==> src/rtl/elevator_pkg.sv <==
// ============================================================================
// Module   : elevator_pkg
// Purpose  : Shared types and constants for the elevator request dispatcher.
// Revision : 1.0 - initial release
// ============================================================================
`default_nettype none

package elevator_pkg;

  localparam int   FLOOR_W  = 6;
  localparam logic DIR_UP   = 1'b1;
  localparam logic DIR_DOWN = 1'b0;

  typedef enum logic [1:0] {
    IDLE  = 2'd0,
    SERVE = 2'd1,
    DWELL = 2'd2
  } disp_state_t;

  // Out-of-range floor reports are treated as the top served floor.
  function automatic logic [FLOOR_W-1:0] clamp_floor(input logic [FLOOR_W-1:0] floor,
                                                     input int num_floors);
    if (int'(floor) >= num_floors) return FLOOR_W'(num_floors - 1);
    return floor;
  endfunction

endpackage

`default_nettype wire

==> src/rtl/elevator_scan_select.sv <==
// ============================================================================
// Module   : elevator_scan_select
// Purpose  : Combinational SCAN-order pick of the next floor from a call mask.
// Revision : 1.0 - initial release
// ============================================================================
`default_nettype none

module elevator_scan_select
  import elevator_pkg::*;
#(
  parameter int NUM_FLOORS = 48
) (
  input  logic [NUM_FLOORS-1:0] i_pending,
  input  logic [FLOOR_W-1:0]    i_current_floor,
  input  logic                  i_dir_up,
  output logic                  o_found,
  output logic [FLOOR_W-1:0]    o_target,
  output logic                  o_new_dir
);

  logic [FLOOR_W-1:0] w_cf;
  logic               w_ge_lo_vld, w_gt_lo_vld, w_le_hi_vld, w_lt_hi_vld;
  logic [FLOOR_W-1:0] w_ge_lo, w_gt_lo, w_le_hi, w_lt_hi;

  assign w_cf = clamp_floor(i_current_floor, NUM_FLOORS);

  // Descending sweep leaves the lowest hit, ascending sweep the highest.
  always_comb begin
    w_ge_lo_vld = 1'b0;
    w_gt_lo_vld = 1'b0;
    w_le_hi_vld = 1'b0;
    w_lt_hi_vld = 1'b0;
    w_ge_lo     = '0;
    w_gt_lo     = '0;
    w_le_hi     = '0;
    w_lt_hi     = '0;
    for (int f = NUM_FLOORS - 1; f >= 0; f--) begin
      if (i_pending[f] && (f >= int'(w_cf))) begin
        w_ge_lo_vld = 1'b1;
        w_ge_lo     = FLOOR_W'(f);
      end
      if (i_pending[f] && (f > int'(w_cf))) begin
        w_gt_lo_vld = 1'b1;
        w_gt_lo     = FLOOR_W'(f);
      end
    end
    for (int f = 0; f < NUM_FLOORS; f++) begin
      if (i_pending[f] && (f <= int'(w_cf))) begin
        w_le_hi_vld = 1'b1;
        w_le_hi     = FLOOR_W'(f);
      end
      if (i_pending[f] && (f < int'(w_cf))) begin
        w_lt_hi_vld = 1'b1;
        w_lt_hi     = FLOOR_W'(f);
      end
    end
  end

  always_comb begin
    o_found   = 1'b0;
    o_target  = '0;
    o_new_dir = i_dir_up;
    if (i_dir_up) begin
      if (w_ge_lo_vld) begin
        o_found  = 1'b1;
        o_target = w_ge_lo;
      end else if (w_lt_hi_vld) begin
        o_found   = 1'b1;
        o_target  = w_lt_hi;
        o_new_dir = DIR_DOWN;
      end
    end else begin
      if (w_le_hi_vld) begin
        o_found  = 1'b1;
        o_target = w_le_hi;
      end else if (w_gt_lo_vld) begin
        o_found   = 1'b1;
        o_target  = w_gt_lo;
        o_new_dir = DIR_UP;
      end
    end
  end

endmodule

`default_nettype wire

==> src/rtl/elevator_request_dispatcher.sv <==
// ============================================================================
// Module   : elevator_request_dispatcher
// Purpose  : Latches floor calls, issues SCAN-ordered targets, times door dwell.
//            Optional en-route retargeting enabled by ELEVATOR_RETARGET_EN.
// Revision : 1.0 - initial release
// ============================================================================
`default_nettype none

module elevator_request_dispatcher
  import elevator_pkg::*;
#(
  parameter int NUM_FLOORS   = 48,
  parameter int DWELL_CYCLES = 4
) (
  input  logic                  clk,
  input  logic                  rst_n,
  input  logic [NUM_FLOORS-1:0] i_btn_press,
  input  logic [FLOOR_W-1:0]    i_current_floor,
  output logic [FLOOR_W-1:0]    o_floor_request,
  output logic                  o_req_valid,
  output logic                  o_door_open,
  output logic [NUM_FLOORS-1:0] o_pending,
  output logic                  o_dir_up
);

  localparam int               CNT_W        = (DWELL_CYCLES > 1) ? $clog2(DWELL_CYCLES) : 1;
  localparam logic [CNT_W-1:0] c_DWELL_LOAD = CNT_W'(DWELL_CYCLES - 1);

  disp_state_t           r_state, w_state_nxt;
  logic [FLOOR_W-1:0]    r_floor_request, w_floor_request_nxt;
  logic                  r_req_valid, w_req_valid_nxt;
  logic                  r_door_open, w_door_open_nxt;
  logic                  r_dir_up, w_dir_up_nxt;
  logic [NUM_FLOORS-1:0] r_pending, w_pending_nxt;
  logic [CNT_W-1:0]      r_cnt, w_cnt_nxt;

  logic [NUM_FLOORS-1:0] w_fr_onehot, w_set, w_clr;
  logic                  w_sel_found, w_sel_dir;
  logic [FLOOR_W-1:0]    w_sel_target;
  logic                  w_retarget;
  logic [FLOOR_W-1:0]    w_retarget_floor;

  assign w_fr_onehot = {{(NUM_FLOORS-1){1'b0}}, 1'b1} << r_floor_request;

  elevator_scan_select #(.NUM_FLOORS(NUM_FLOORS)) u_select (
    .i_pending       (r_pending),
    .i_current_floor (i_current_floor),
    .i_dir_up        (r_dir_up),
    .o_found         (w_sel_found),
    .o_target        (w_sel_target),
    .o_new_dir       (w_sel_dir)
  );

`ifdef ELEVATOR_RETARGET_EN
  logic [FLOOR_W-1:0]    w_cf;
  logic [NUM_FLOORS-1:0] w_rt_window, w_rt_pending;
  logic                  w_rt_found, w_rt_dir;
  logic [FLOOR_W-1:0]    w_rt_target;

  assign w_cf = clamp_floor(i_current_floor, NUM_FLOORS);

  // Only calls strictly between the car and its target, on the travel side.
  always_comb begin
    w_rt_window = '0;
    for (int f = 0; f < NUM_FLOORS; f++) begin
      if (r_dir_up) w_rt_window[f] = (f > int'(w_cf)) && (f < int'(r_floor_request));
      else          w_rt_window[f] = (f < int'(w_cf)) && (f > int'(r_floor_request));
    end
  end

  assign w_rt_pending = r_pending & w_rt_window;

  elevator_scan_select #(.NUM_FLOORS(NUM_FLOORS)) u_retarget (
    .i_pending       (w_rt_pending),
    .i_current_floor (i_current_floor),
    .i_dir_up        (r_dir_up),
    .o_found         (w_rt_found),
    .o_target        (w_rt_target),
    .o_new_dir       (w_rt_dir)
  );

  assign w_retarget       = w_rt_found && (w_rt_dir == r_dir_up);
  assign w_retarget_floor = w_rt_target;
`else
  assign w_retarget       = 1'b0;
  assign w_retarget_floor = r_floor_request;
`endif

  always_comb begin
    w_state_nxt         = r_state;
    w_floor_request_nxt = r_floor_request;
    w_req_valid_nxt     = r_req_valid;
    w_door_open_nxt     = r_door_open;
    w_dir_up_nxt        = r_dir_up;
    w_cnt_nxt           = r_cnt;
    w_set               = i_btn_press;
    w_clr               = '0;
    case (r_state)
      IDLE: begin
        if (w_sel_found) begin
          w_floor_request_nxt = w_sel_target;
          w_req_valid_nxt     = 1'b1;
          w_dir_up_nxt        = w_sel_dir;
          w_state_nxt         = SERVE;
        end
      end
      SERVE: begin
        if (i_current_floor == r_floor_request) begin
          w_state_nxt     = DWELL;
          w_door_open_nxt = 1'b1;
          w_cnt_nxt       = c_DWELL_LOAD;
        end else if (w_retarget) begin
          w_floor_request_nxt = w_retarget_floor;
        end
      end
      DWELL: begin
        // A press at the open floor holds the door instead of re-queueing.
        w_set = i_btn_press & ~w_fr_onehot;
        if (|(i_btn_press & w_fr_onehot)) begin
          w_cnt_nxt = c_DWELL_LOAD;
        end else if (r_cnt == '0) begin
          w_clr           = w_fr_onehot;
          w_door_open_nxt = 1'b0;
          w_req_valid_nxt = 1'b0;
          w_state_nxt     = IDLE;
        end else begin
          w_cnt_nxt = r_cnt - 1'b1;
        end
      end
      default: w_state_nxt = IDLE;
    endcase
    w_pending_nxt = (r_pending | w_set) & ~w_clr;
  end

  always_ff @(posedge clk or negedge rst_n) begin
    if (!rst_n) begin
      r_state         <= IDLE;
      r_floor_request <= '0;
      r_req_valid     <= 1'b0;
      r_door_open     <= 1'b0;
      r_dir_up        <= DIR_UP;
      r_pending       <= '0;
      r_cnt           <= '0;
    end else begin
      r_state         <= w_state_nxt;
      r_floor_request <= w_floor_request_nxt;
      r_req_valid     <= w_req_valid_nxt;
      r_door_open     <= w_door_open_nxt;
      r_dir_up        <= w_dir_up_nxt;
      r_pending       <= w_pending_nxt;
      r_cnt           <= w_cnt_nxt;
    end
  end

  assign o_floor_request = r_floor_request;
  assign o_req_valid     = r_req_valid;
  assign o_door_open     = r_door_open;
  assign o_pending       = r_pending;
  assign o_dir_up        = r_dir_up;

endmodule

`default_nettype wire

==> config.mk <==
export PLATFORM = asap7
export DESIGN_NAME = elevator_request_dispatcher
export DESIGN_NICKNAME = d
export VERILOG_FILES = /design/src/rtl/elevator_pkg.sv /design/src/rtl/elevator_scan_select.sv /design/src/rtl/elevator_request_dispatcher.sv
export SDC_FILE = /design/constraint.sdc
export NUM_CORES = 1
export LEC_CHECK = 0
export ABC_AREA = 0
export BUFFER_PORTS_ARGS = -buffer_cell BUFx4_ASAP7_75t_R
export CAP_MARGIN = 20
export CORE_UTILIZATION = 45
export CORNER = BC
export CTS_BUF_LIST = BUFx8_ASAP7_75t_R
export CTS_CLUSTER_SIZE = 20
export DETAILED_ROUTE_END_ITERATION = 10
export PLACE_DENSITY = 0.68
export RECOVER_POWER = 25
export SLEW_MARGIN = 30
export SYNTH_ARGS = -nofsm -noshare
export SYNTH_HDL_FRONTEND = slang
export SYNTH_SLANG_ARGS = --single-unit
==> constraint.sdc <==
# times in ps, capacitances in fF
create_clock -name clk -period 379 [get_ports clk]
set_input_delay 94.75 -clock clk [delete_from_list [all_inputs] [get_ports clk]]
set_output_delay 94.75 -clock clk [all_outputs]
set_load 1 [all_outputs]
After elaboration in Yosys (flattened, before gate mapping)
Index checks and enable logic that the tools add are counted.
Operators by class
  reductions and logical operators: 200
  multiplexer cells: 416
  add/sub/neg operators: 1
  equal/unequal tests: 8
  magnitude comparators: 191
  bitwise logic cells: 6
  shifts and indexed selects: 1
Operators by type and width (number)
  two-way mux 6 bit: 134
  two-way mux 1 bit: 207
  two-way mux 48 bit: 4
  logical AND 1 bit: 190
  two-way mux 5 bit: 32
  AND 48 bit: 3
  greater-or-equal comparator 5 x 6 -> 1 bit (first input constant): 16
  greater-or-equal comparator 6 bit (first input constant): 16
  > comparator 5 x 6 -> 1 bit (first input constant): 16
  > comparator 6 bit (first input constant): 16
  less-or-equal comparator 5 x 6 -> 1 bit (first input constant): 16
  less-or-equal comparator 6 bit (first input constant): 16
  less-than comparator 5 x 6 -> 1 bit (first input constant): 16
  less-than comparator 6 bit (first input constant): 16
  inverter 48 bit: 2
  two-way mux 4 bit: 16
  greater-or-equal comparator 4 x 6 -> 1 bit (first input constant): 8
  > comparator 4 x 6 -> 1 bit (first input constant): 8
  less-or-equal comparator 4 x 6 -> 1 bit (first input constant): 8
  less-than comparator 4 x 6 -> 1 bit (first input constant): 8
  bitwise OR 48 bit: 1
  OR reduction 48 bit: 1
  << shifter 1 x 6 -> 48 bit (first input constant): 1
  greater-or-equal comparator 3 x 6 -> 1 bit (first input constant): 4
  other kinds (29): 68
Word-level totals
  output and inout bits: 57
  bits of input ports: 56
  bits in registers: 61
  word-level logic and storage cells: 830

Longest topological paths before layout
Gate-level depths: netlist of run 1.
  word-level depth: 58
  gate-level depth with buffers: 17
  mapped depth without buffers: 14

Modules after synthesis
Synthesis of run 1 repeated with hierarchy kept, for this count alone.
Unflattened totals
  cell total of the unflattened synthesis: 1187
  area, all modules: 132.270 sq um
Modules (own cells, without submodules)
  elevator_scan_select: sequential area each 0.000 sq um, times used 1, cells an instance 770, area an instance 74.139 sq um
  elevator_request_dispatcher: sequential area each 23.124 sq um, times used 1, cells an instance 417, area an instance 58.130 sq um

Least setup slack after synthesis of run 1
OpenSTA, ideal clock, no wires.
  kind: input-to-reg
  start point: input i_current_floor[1]
  end point: register r_floor_request[1] (netlist: o_floor_request[1])
  setup time: 14.6 ps
  stages: 16
  data arrival time: 394.9 ps
  required time: 364.4 ps
  path buffers: 2
  slack: -30.5 ps
  path through: BUFx3 > AND3x1 > BUFx2 > AO21x1 > OA21x2 > AO221x1 > AO221x1 > AO21x1 > AO222x2 > AO21x1 > OA211x2 > OA21x2 > OR4x1 > AOI221x1 > OA31x2 > AO21x2
On the way
  longest elaborated chain between the ends: 57
  elaborated cells on any way between the ends: 771
  those cells by class: 191 x order compare; 389 x mux; 191 x reduce/logical
Ends and longest elaborated chain
  from (decl): RTL line elevator_request_dispatcher.sv:18  | input logic [FLOOR_W-1:0] i_current_floor,
  greater-or-equal comparator 6 bit: RTL line elevator_pkg.sv:23  | if (int'(floor) >= num_floors) return FLOOR_W'(num_floors - 1);
  two-way mux 1 bit: RTL line elevator_pkg.sv:23
  two-way mux 6 bit *: RTL line elevator_pkg.sv:24  | return floor;
  less-than comparator 1 x 6 -> 1 bit: RTL line elevator_scan_select.sv:52  | if (i_pending[f] && (f < int'(w_cf))) begin
  logical AND 1 bit: RTL line elevator_scan_select.sv:52
  two-way mux 1 bit (48 in series): RTL line elevator_scan_select.sv:52
  two-way mux 1 bit: RTL line elevator_scan_select.sv:67  | end else if (w_lt_hi_vld) begin
  two-way mux 1 bit: RTL line elevator_scan_select.sv:64  | if (w_ge_lo_vld) begin
  two-way mux 1 bit: RTL line elevator_scan_select.sv:63  | if (i_dir_up) begin
  AND reduction 2 bit (no line)
  to (signal assigned): RTL line elevator_request_dispatcher.sv:146  | r_floor_request <= w_floor_request_nxt;
  to (decl): RTL line elevator_request_dispatcher.sv:30  | logic [FLOOR_W-1:0] r_floor_request, w_floor_request_nxt;
Every way passes the cells marked *; elsewhere a longest branch is shown, timed or not.
A chain may end at the register's enable or synchronous reset.

Final worst setup path of run 1
  start point: input i_current_floor[4]
  end point: register r_floor_request[1] (netlist: o_floor_request[1])
Same word-level chain as after synthesis.

==> metrics, run 1 <==
CP max stage cell AO222x2; asr flop ratio synth 100.0%; die height ~18 µm; later-pin clock latency in the skew report 42 ps; global-route wire length before repair 6533 µm; Multi-input gate area around 90 µm²; vias per cell around 8.4; endpoint of the worst register-to-register path o_pending[4]; Buf/Inv on CP 2; Final Util between 60 and 70%; post-synthesis xor/xnor area fraction less than 1%; layout cell share with drive strength beyond 1 44.20%; clk_skew between 3 and 4 ps; Avg Inst Size Synth around 0.11 µm²; layout net count 1,533; die width roughly 18 µm; pin count of the biggest net entering global routing 62; CTS tree built; R2R Setup Slk between 20 and 25 ps; run status complete, but fails checks; M2 GRT Util ~36%; reg-to-reg critical path startpoint o_floor_request[0]; FILL cells roughly 1,500; H-tree levels 3; worst stage delay on the critical path between 20 and 30 ps; routed len/inst approximately 2.8 µm; Vias roughly 13,000; Setup-failing EPs final 3; M4 Use GR 5.372%; placement-stage cell area around 160 µm²; crit path DAT about 420 ps; M3 Track Usage GR between 30% and 40%; register area around 23 µm²; Sink Count a little over 60; synth top area cells DFFASRHQNx1, AO21x1, OA21x2, OR3x1, NAND2x1; WP depth 16; fraction of synthesized cell area taken by the top area cell type 18.95%; Lkg Pwr between 0.1 and 0.15 µW; Layout area overhead 32.69%; post-synthesis simple-gate area fraction between 30% and 40%; Final GP Congestion between 0.6 and 0.7; Compound-Gate Fraction of Synth Area 41.46%; Mapped Area roughly 120 µm²; top-count cell post-synth AO21x1; Starting Density between 40% and 50%; largest family of logic cells by synthesized area compound AO/OA/AOI/OAI gates; critical path cell sequence BUFx4, BUFx12f, AO21x1, AO21x1, OA21x2, AO221x1, AO221x1, AO21x1, AO222x2, AO21x1, OA211x2, OA21x2, OR4x1, AOI221x1, OA31x2, AO21x2; grt total ovfl 0; clock root buffer BUFx8; Worst Slack Setup Final -9.804 ps; clock-pin slew on the worst setup and hold paths around 14 ps; worst r2r path cells 10; Slew Limit Fails 0; Final Cell Area ~160 µm²; leading area contributor after synthesis DFFASRHQNx1; min Tclk post-route ~400 ps; # DRC 0; WS Path Type in -> reg; Adder-Cell Fraction of Synth Area 0%; Crit path top cell by count AO21x1; pin slew with the least headroom to its limit around 280 ps; final setup TNS -18.36 ps; Slew HR 12.20%; crit share post-route 102.6%; Critical Path Start i_current_floor[4]; Critical Path Fanout Max 17; yosys warns 1; GRT Overall Usage 15.34%; IO Pins about 110; CTS Buffer Depth 2; Yosys reg bits between 60 and 70; GRT Max-Usage Layer M2; Die ar. about 340 µm²; fmax 2.572 GHz; row count 60; Critical Path Start Type input pin; Port Buffer Count ~110; top cells by count, synth AO21x1, INVx1, OA21x2; crit path capture type flip-flop; critical path required time just over 400 ps; vias in the first global route 11,438; worst setup path end o_floor_request[1]; Inserted Clock Buffers 9; # diodes 0; Final ANT Viol Nets 0; Max-Cap Viols 0; Mapped Cells between 1,000 and 1,500; Final Hold Viols 0; DP HPWL between 3000 and 4000 µm; 1st-iter DRT viols 440; Pwr Density a little under 8000 nW/µm²; failing checks negative setup slack; RSZ-0062 raised after global routing yes; Main synth FF type DFFASRHQNx1; Peak VDD IR between 3000 and 4000 µV; CORE AREA between 200 and 300 µm²; final WL 4507 µm; Hold Path Class reg -> reg; post-synth cell types 46; Seq/Total Area, Yosys a little under a fifth; Worst path top cell family by delay compound AO/OA/AOI/OAI gates; first drt pass iteration count 8
## registers in the layout, indices dropped and copies added, names as in the netlist
register and flops:
o_floor_request 6, o_pending 48, r_cnt 2, o_req_valid 1, r_state 2, o_dir_up 1, o_door_open 1
## cell type report
| type | count | share of cell area [%] |
|---|---|---|
| sequential | 61 | 14.28 |
| inverter | 121 | 3.296 |
| multi-input combinational | 857 | 55.01 |
| clock buffer | 9 | 0.9725 |
| clock inverter | 7 | 0.3692 |
| tap | 120 | 2.161 |
| tie | 61 | 1.648 |
| timing repair buffer | 366 | 22.27 |
## power breakdown
group	switching (µW)	total (µW)	internal [µW]
registers	19.9	264	245
logic	417	771	354
clock network	115	233	118
## worst min-delay path by stage
stage	from	endpoint	slack [ps]	depth (start not counted)
finish	o_door_open	o_door_open	49	2
global route	o_door_open	o_door_open	51	2
CTS	o_door_open	o_door_open	49	2
detailed placement	o_door_open	o_door_open	48	2
global placement	o_door_open	o_door_open	47	2
floorplan	o_pending[14]	o_pending[14]	40	1
## metrics by stage
stage,power [µW],setup slack [ps],hold slack (ps),cells
after detailed placement,1007,-50.74,47.94,1563
final,1269,-9.804,48.61,1602
after global placement,1006,-50.27,47.10,1563
after floorplan,818.9,-18.65,40.44,1163
after global routing,1295,-7.096,50.73,1602
after CTS,1248,0.2922,48.68,1592
## placed cells by master (no fill, tap or decap), drive strengths merged, types with 28 or more instances in the layout
| cell type | synthesis | layout |
|---|---|---|
| OR3 | 88 | 88 |
| AO21 | 122 | 122 |
| DFFASRHQN | 61 | 61 |
| INV | 121 | 128 |
| OA211 | 37 | 37 |
| OAI21 | 57 | 57 |
| BUF | 63 | 375 |
| OR2 | 28 | 28 |
| AND2 | 50 | 50 |
| NAND2 | 85 | 85 |
| OA21 | 99 | 99 |
| NOR2 | 35 | 35 |
| TIEHI | 1 | 61 |
| AND3 | 54 | 54 |
## worst min-delay path, cell delays in order (launching register included)
cell and delay, ps:
DFFASRHQNx1 39, INVx1 7, AO22x1 15
## timing repair
action | 4_1_cts | 5_1_grt
pin swaps | 28 | 28
gates cloned | 1 | 2
resized for setup | 26 | 9
setup buffers | 12 | 8
hold buffers | 0 | 0
endpoints found under the setup margin | 4 | 6
endpoints found under the hold margin | 0 | 0
## cells by family after synthesis
family / after synthesis
AO/OA/AOI/OAI: 449
XOR/XNOR: 6
buffers and inverters: 184
flip-flops: 61
other: 1
AND/OR/NAND/NOR: 402
## per-layer routing
layer	part of all wire, %	wire length (µm)
M5	2.8	127
M4	17	778
M3	48	2151
M6	0.067	3
M2	32	1444
M7	0	0
Power figures use the tool's default switching activity.
==> run 2, diff against run 1 <==
--- a/config.mk
+++ b/config.mk
@@ -13,7 +13,7 @@
 export CTS_BUF_LIST = BUFx8_ASAP7_75t_R
 export CTS_CLUSTER_SIZE = 20
 export DETAILED_ROUTE_END_ITERATION = 10
-export PLACE_DENSITY = 0.68
+export PLACE_DENSITY = 0.76
 export RECOVER_POWER = 25
 export SLEW_MARGIN = 30
 export SYNTH_ARGS = -nofsm -noshare
==> run 2 against run 1 <==
Against the previous run:
- the flow still finishes with violations (negative setup slack)
- utilization rose by 0.44 points
- global-route usage is 0.27 points lower
- clock power down 7%
- maximum frequency is 2.2% higher
- wire length shrank 1.8%
- sequential power barely moved
- register-to-register slack better by 9 ps
==> metrics, run 2 (synthesized netlist as in run 1, its figures left out) <==
crit path DAT 406 ps (-9 ps); critical path cell sequence BUFx12f, BUFx12f, BUFx12f, AO21x1, AO21x1, OA21x2, AO221x1, AO221x1, AO21x1, AO222x2, AO21x1, OA211x2, OA21x2, OR4x1, AOI221x1, OA31x2, AO21x2; DP HPWL 3696 µm (-0.96%); clock-pin slew on the worst setup and hold paths 12 ps (-2 ps); Slew Limit Fails 0 (unchanged); CP max stage cell AO222x2; Hold Path Class reg -> reg; endpoint of the worst register-to-register path o_pending[4]; Logic pwr share 61.4% (+0.6 points); Pwr Density 7665 nW/µm² (-2.2%); clock group share of total power 17.4% (-1.0 points); Switching Fraction 42.97% (-0.51 points); Peak VDD IR 4073 µV (+4.2%); global-route wire length before repair 6471 µm (-0.95%); GRT Overall Usage 15.06% (-0.27 points); H-tree levels 3 (unchanged); Final ANT Viol Nets 0 (unchanged); worst stage delay on the critical path 29 ps (about the same); WL M4 792 µm (+1.8%); min-delay src o_door_open; # diodes 0 (unchanged); DRT M2 WL 1370 µm (-5.1%); first drt pass iteration count 5 (-3); fmax 2.629 GHz (+2.2%); Sink Count 61 (unchanged); routed len/inst 2.745 µm (-2.4%); final WL 4425 µm (-1.8%); die height 18.47 µm (unchanged); Hold-fix buffers, CTS 0 (unchanged); failing checks negative setup slack; most frequent cells in the layout BUFx3, INVx1, AO21x1, BUFx4, OA21x2; vias in the first global route 11,627 (+1.7%); Tot Pwr 1250 µW (-1.5%); Setup-failing EPs final 2 (-1); Starting Density 45.89% (unchanged); Final Hold Viols 0 (unchanged); clock root buffer BUFx8; Final GP Congestion 0.6590 (+0.35%); # DRC 0 (unchanged); Port Buffer Count 112 (unchanged); CORE AREA 265.9 µm² (unchanged); fin cells 1,612 (+0.62%); Vias 13,432 (+0.12%); Worst Hold Path EP o_door_open; Max-Cap Viols 0 (unchanged); Hold WS 47.54 ps (-1.072 ps); Critical Path Start Type input pin; internal power 712.9 µW (-0.57%); layout net count 1,543 (+0.65%); CTS tree built; WS Path Type in -> reg; run status complete, but fails checks; crit share post-route 100.4% (-2.2 points); clk_skew 2.942 ps (-0.5564 ps); die width 18.47 µm (unchanged); critical path required time 404 ps (about the same); final setup TNS -2.164 ps (+16.20 ps); placed cell count 1,571 (+0.51%); sw power 537.2 µW (-2.6%); Critical Path Fanout Max 6 (-11); layout cell share with drive strength beyond 1 44.57% (+0.37 points); min Tclk post-route 380.3 ps (-8.463 ps); pin count of the biggest net entering global routing 62 (unchanged); R2R Setup Slk 30 ps (+9 ps); Slew HR 29.00% (+17 points); Worst Slack Setup Final -1.341 ps (+8.463 ps); row count 60 (unchanged); grt total ovfl 0 (unchanged); Lkg Pwr 0.1167 µW (+0.99%); worst r2r path cells 10 (unchanged); max reg flops 48 (unchanged); IO Pins 113 (unchanged); max layer used M6; commonest non-fill, non-tap cell in the layout BUFx3; pin slew with the least headroom to its limit 227.2 ps (-53.78 ps); 1st-iter DRT viols 491 (+12%); later-pin clock latency in the skew report 41 ps (about the same); Sequential Power Share 21.2% (+0.4 points); Crit path top cell by count AO21x1; Final Util 61.33% (+0.44 points); hold depth 2 (unchanged); CTS Buffer Depth 2 (unchanged); Layout area overhead 33.66%; crit path capture type flip-flop; vias per cell 8.333 (-0.50%); reg-to-reg critical path startpoint o_floor_request[5]; Die ar. 341.0 µm² (unchanged); M3 routed WL 2110 µm (-1.9%); Inserted Clock Buffers 9 (unchanged); RSZ-0062 raised after global routing yes
-- run 2: changes by cell type in the layout (fill, tap and decap cells not counted), sizes merged --
| cell | change |
|---|---|
| BUF | +10 |
-- run 2: per-layer routing --
layer | vias to the layer above | track usage [%]
M7 | - | 0
M6 | 0 | 0
M5 | 2 | 3.369
M4 | 144 | 4.163
M3 | 1536 | 30.52
M2 | 6973 | 35.34
M1 | 4777 | -
-- run 2: worst max path at each step --
stage	from	endpoint	slack (ps)
floorplan	i_current_floor[1]	o_floor_request[1]	-19
global placement	i_current_floor[2]	o_floor_request[0]	-48
detailed placement	i_current_floor[2]	o_floor_request[0]	-49
CTS	i_current_floor[5]	o_floor_request[0]	0.003
global route	i_current_floor[4]	o_floor_request[1]	-3
finish	i_current_floor[4]	o_floor_request[1]	-1
-- run 2: cell type report --
class                      instances  area [µm²]
fill                            1347       102.8
sequential                        61       23.12
inverter                         121       5.336
tie                               61       2.668
clock inverter                     7      0.5103
tap                              120       3.499
multi-input combinational        857       89.42
timing repair buffer             376       36.97
clock buffer                       9       1.575
-- run 2: power by group through the flow --
stage,Sequential (µW),Combinational [µW],Clock (µW)
finish,266,767,217
global route,266,783,225
CTS,264,745,218
detailed placement,268,731,0
global placement,268,728,0
floorplan,264,555,0
-- run 2: critical path: cells and delay by family --
family                 cells  cell delay [ps]
buffers and inverters      3               37
AND/OR/NAND/NOR            1               27
AO/OA/AOI/OAI             13              242
-- run 2: repair_timing --
item | in CTS | in global routing
pin swaps | 32 | 38
endpoints found under the setup margin | 5 | 5
setup buffers | 12 | 9
gates cloned | 4 | 0
resized for setup | 25 | 20
hold endpoints to repair | 0 | 0
-- run 2: stage by stage --
step,cell area (µm²),worst slack [ps]
floorplan,125.7,-18.65
global placement,156.5,-48.45
detailed placement,156.5,-48.96
CTS,161.1,0.003136
global route,163.1,-3.376
finish,163.1,-1.341
==> run 3, diff against run 2 <==
--- a/config.mk
+++ b/config.mk
@@ -8,12 +8,12 @@
 export ABC_AREA = 0
 export BUFFER_PORTS_ARGS = -buffer_cell BUFx4_ASAP7_75t_R
 export CAP_MARGIN = 20
-export CORE_UTILIZATION = 45
+export CORE_UTILIZATION = 61
 export CORNER = BC
 export CTS_BUF_LIST = BUFx8_ASAP7_75t_R
-export CTS_CLUSTER_SIZE = 20
+export CTS_CLUSTER_SIZE = 8
 export DETAILED_ROUTE_END_ITERATION = 10
-export PLACE_DENSITY = 0.76
+export PLACE_DENSITY = 0.92
 export RECOVER_POWER = 25
 export SLEW_MARGIN = 30
 export SYNTH_ARGS = -nofsm -noshare
==> constraint.sdc (replaced) <==
# times in ps, capacitances in fF
create_clock -name clk -period 425 [get_ports clk]
set_input_delay 106.25 -clock clk [delete_from_list [all_inputs] [get_ports clk]]
set_output_delay 106.25 -clock clk [all_outputs]
set_load 1 [all_outputs]
==> run 3 against run 2 <==
Against the previous run:
- the flow now finishes without violations
- cell area down 7.7%
- largest power group unchanged
- flip-flop and latch count did not move
- register-to-register slack improved by 28 ps
- critical path depth unchanged
- clock skew up 0.36 ps
- combinational power shrank 16%
- count of clock-buffer cells in the layout did not move
- hold slack better by 2.4 ps
- highest routed layer unchanged
- worst setup slack better by 19 ps
==> metrics, run 3 (synthesized netlist as in run 1, its figures left out) <==
Slew HR 28.27% (-0.73 points); routed len/inst 2.789 µm (+1.6%); run status completed; crit share post-route 95.91%; Vias 13,270 (-1.2%); Setup-failing EPs final 0 (-2); Buf/Inv on CP 5 (+2); GRT Overall Usage 18.66% (+3.6 points); Hold Path Class reg -> reg; CTS tree built; # diodes 0 (unchanged); Final Hold Viols 0 (unchanged); RSZ-0062 raised after global routing no; vias in the first global route 11,493 (-1.2%); Sink Count 61 (unchanged); Die ar. 260.6 µm² (-24%); Worst Slack Setup Final 17.36 ps (+18.71 ps); Final GP Congestion 0.7006 (+6.3%); 1st-iter DRT viols 499 (+1.6%); Max-Cap Viols 0 (unchanged); clock-pin slew on the worst setup and hold paths 13 ps (about the same); die width 16.14 µm (-13%); Critical Path Start Type input pin; final setup TNS 0 ps (+2.164 ps); CORE AREA 197.9 µm² (-26%); row count 52 (-13%); pin count of the biggest net entering global routing 62 (unchanged); number of gates resized after CTS 0 (-100%); Slew Limit Fails 0 (unchanged); Lkg Pwr 0.1046 µW (-10%); CTS Buffer Depth 2 (unchanged); FILL cells 838 (-38%); worst stage delay on the critical path 42 ps (+13 ps); first drt pass iteration count 4 (-1); WS Path Type in -> reg; commonest non-fill, non-tap cell in the layout BUFx3; critical path required time 450 ps (+46 ps); layout cell share with drive strength beyond 1 39.06% (-5.5 points); fmax 2.453 GHz; vias per cell 8.912 (+7.0%); DP HPWL 3471 µm (-6.1%); Peak VDD IR 3294 µV (-19%); clk_skew 3.299 ps (+0.3572 ps); WL M4 871 µm (+10%); most frequent cells in the layout BUFx3, INVx1, AO21x1, BUFx4, OA21x2; Inserted Clock Buffers 9 (unchanged); final WL 4153 µm (-6.1%); Crit path top cell by count NAND2x1; layout net count 1,436 (-6.9%); Place WS -12.04 ps (+36.92 ps); Pwr Density 7154 nW/µm² (-6.7%); IO Pins 113 (unchanged); Critical Path Fanout Max 7 (+1); critical path cell sequence BUFx4, BUFx3, INVx1, OR5x1, AND2x2, NAND2x1, OA21x2, NAND2x1, OR3x1, OR2x2, OR4x1, INVx1, NAND2x1, AND3x1, BUFx3, NOR2x1, AO21x2; grt total ovfl 0 (unchanged); clock root buffer BUFx8; Port Buffer Count 112 (unchanged); crit path DAT 433 ps (+27 ps); max reg flops 48 (unchanged); crit path capture type flip-flop; pin slew with the least headroom to its limit 229.5 ps (+2.335 ps); M3 routed WL 1967 µm (-6.8%); Starting Density 61.67% (+16 points); Setup Fix Bufs, Post-CTS 0 (-12); global-route wire length before repair 6174 µm (-4.6%); CP max stage cell OR5x1; # DRC 0 (unchanged); Final ANT Viol Nets 0 (unchanged); later-pin clock latency in the skew report 41 ps (about the same); Worst path top cell family by delay simple AND/OR/NAND/NOR gates; Hold-fix buffers, CTS 0 (unchanged); DRT M2 WL 1096 µm (-20%); H-tree levels 3 (unchanged); Layout area overhead 23.42%; die height 16.14 µm (-13%); min Tclk post-route approximately 410 ps
## run 3: cell types whose count changed in the layout (fill, tap and decap cells not counted), sizes merged
cell,delta
BUF,-107
## run 3: final timing paths
kind / start / to / slack, ps / cells after the start
max in group asynchronous: rst_n / o_dir_up / 241 / 1
min: o_req_valid / o_req_valid / 50 / 2
min in group asynchronous: rst_n / r_cnt[0] / 93 / 1
min reg2reg: o_req_valid / o_req_valid / 50 / 2
max reg2reg: o_floor_request[3] / r_cnt[1] / 58 / 13
max: i_current_floor[2] / o_floor_request[1] / 17 / 17
## run 3: worst register-to-register path, delay by kind of cell (launching register included)
family / cells / stage delay (ps)
AO/OA/AOI/OAI: 4 / 85
flip-flops: 1 / 39
buffers and inverters: 3 / 75
AND/OR/NAND/NOR: 6 / 164
## run 3: cell type report
cell class / instances / area (µm²) / share of cell area (%)
multi-input cells: 857 / 88.44 / 58.72
clock buffers: 9 / 1.575 / 1.046
well taps: 104 / 3.033 / 2.014
repair buffers: 269 / 25.95 / 17.23
inverters: 121 / 5.307 / 3.524
flip-flops and latches: 61 / 23.12 / 15.35
clock inverters: 7 / 0.5103 / 0.3388
tie cells: 61 / 2.668 / 1.772
## run 3: layer usage
| metal | GRT usage (%) | part of all wire, % | vias up |
|---|---|---|---|
| M1 | - | - | 4564 |
| M2 | 40.05 | 26 | 6662 |
| M3 | 38.06 | 47 | 1788 |
| M4 | 7.486 | 21 | 240 |
| M5 | 5.297 | 4.8 | 16 |
| M6 | 0 | 0.41 | 0 |
| M7 | 0 | 0 | - |
## run 3: where the power goes
part	internal, µW	total (µW)	leakage [µW]	switching, µW
Clock	103	195	0.00171	91.8
Sequential	218	240	0.00781	22.0
Combinational	281	642	0.0951	361
## run 3: per-stage QoR
stage               power (µW)  hold WS (ps)  utilization, %  instance area (µm²)  instances
floorplan                725.4         40.44               -                124.7       1163
global placement         855.9         46.80           75.07                148.6       1473
detailed placement       864.8         47.78           75.07                148.6       1473
CTS                       1057         48.03           76.13                150.6       1489
global route              1093         50.07           76.11                150.6       1489
finish                    1077         49.95           76.11                150.6       1489
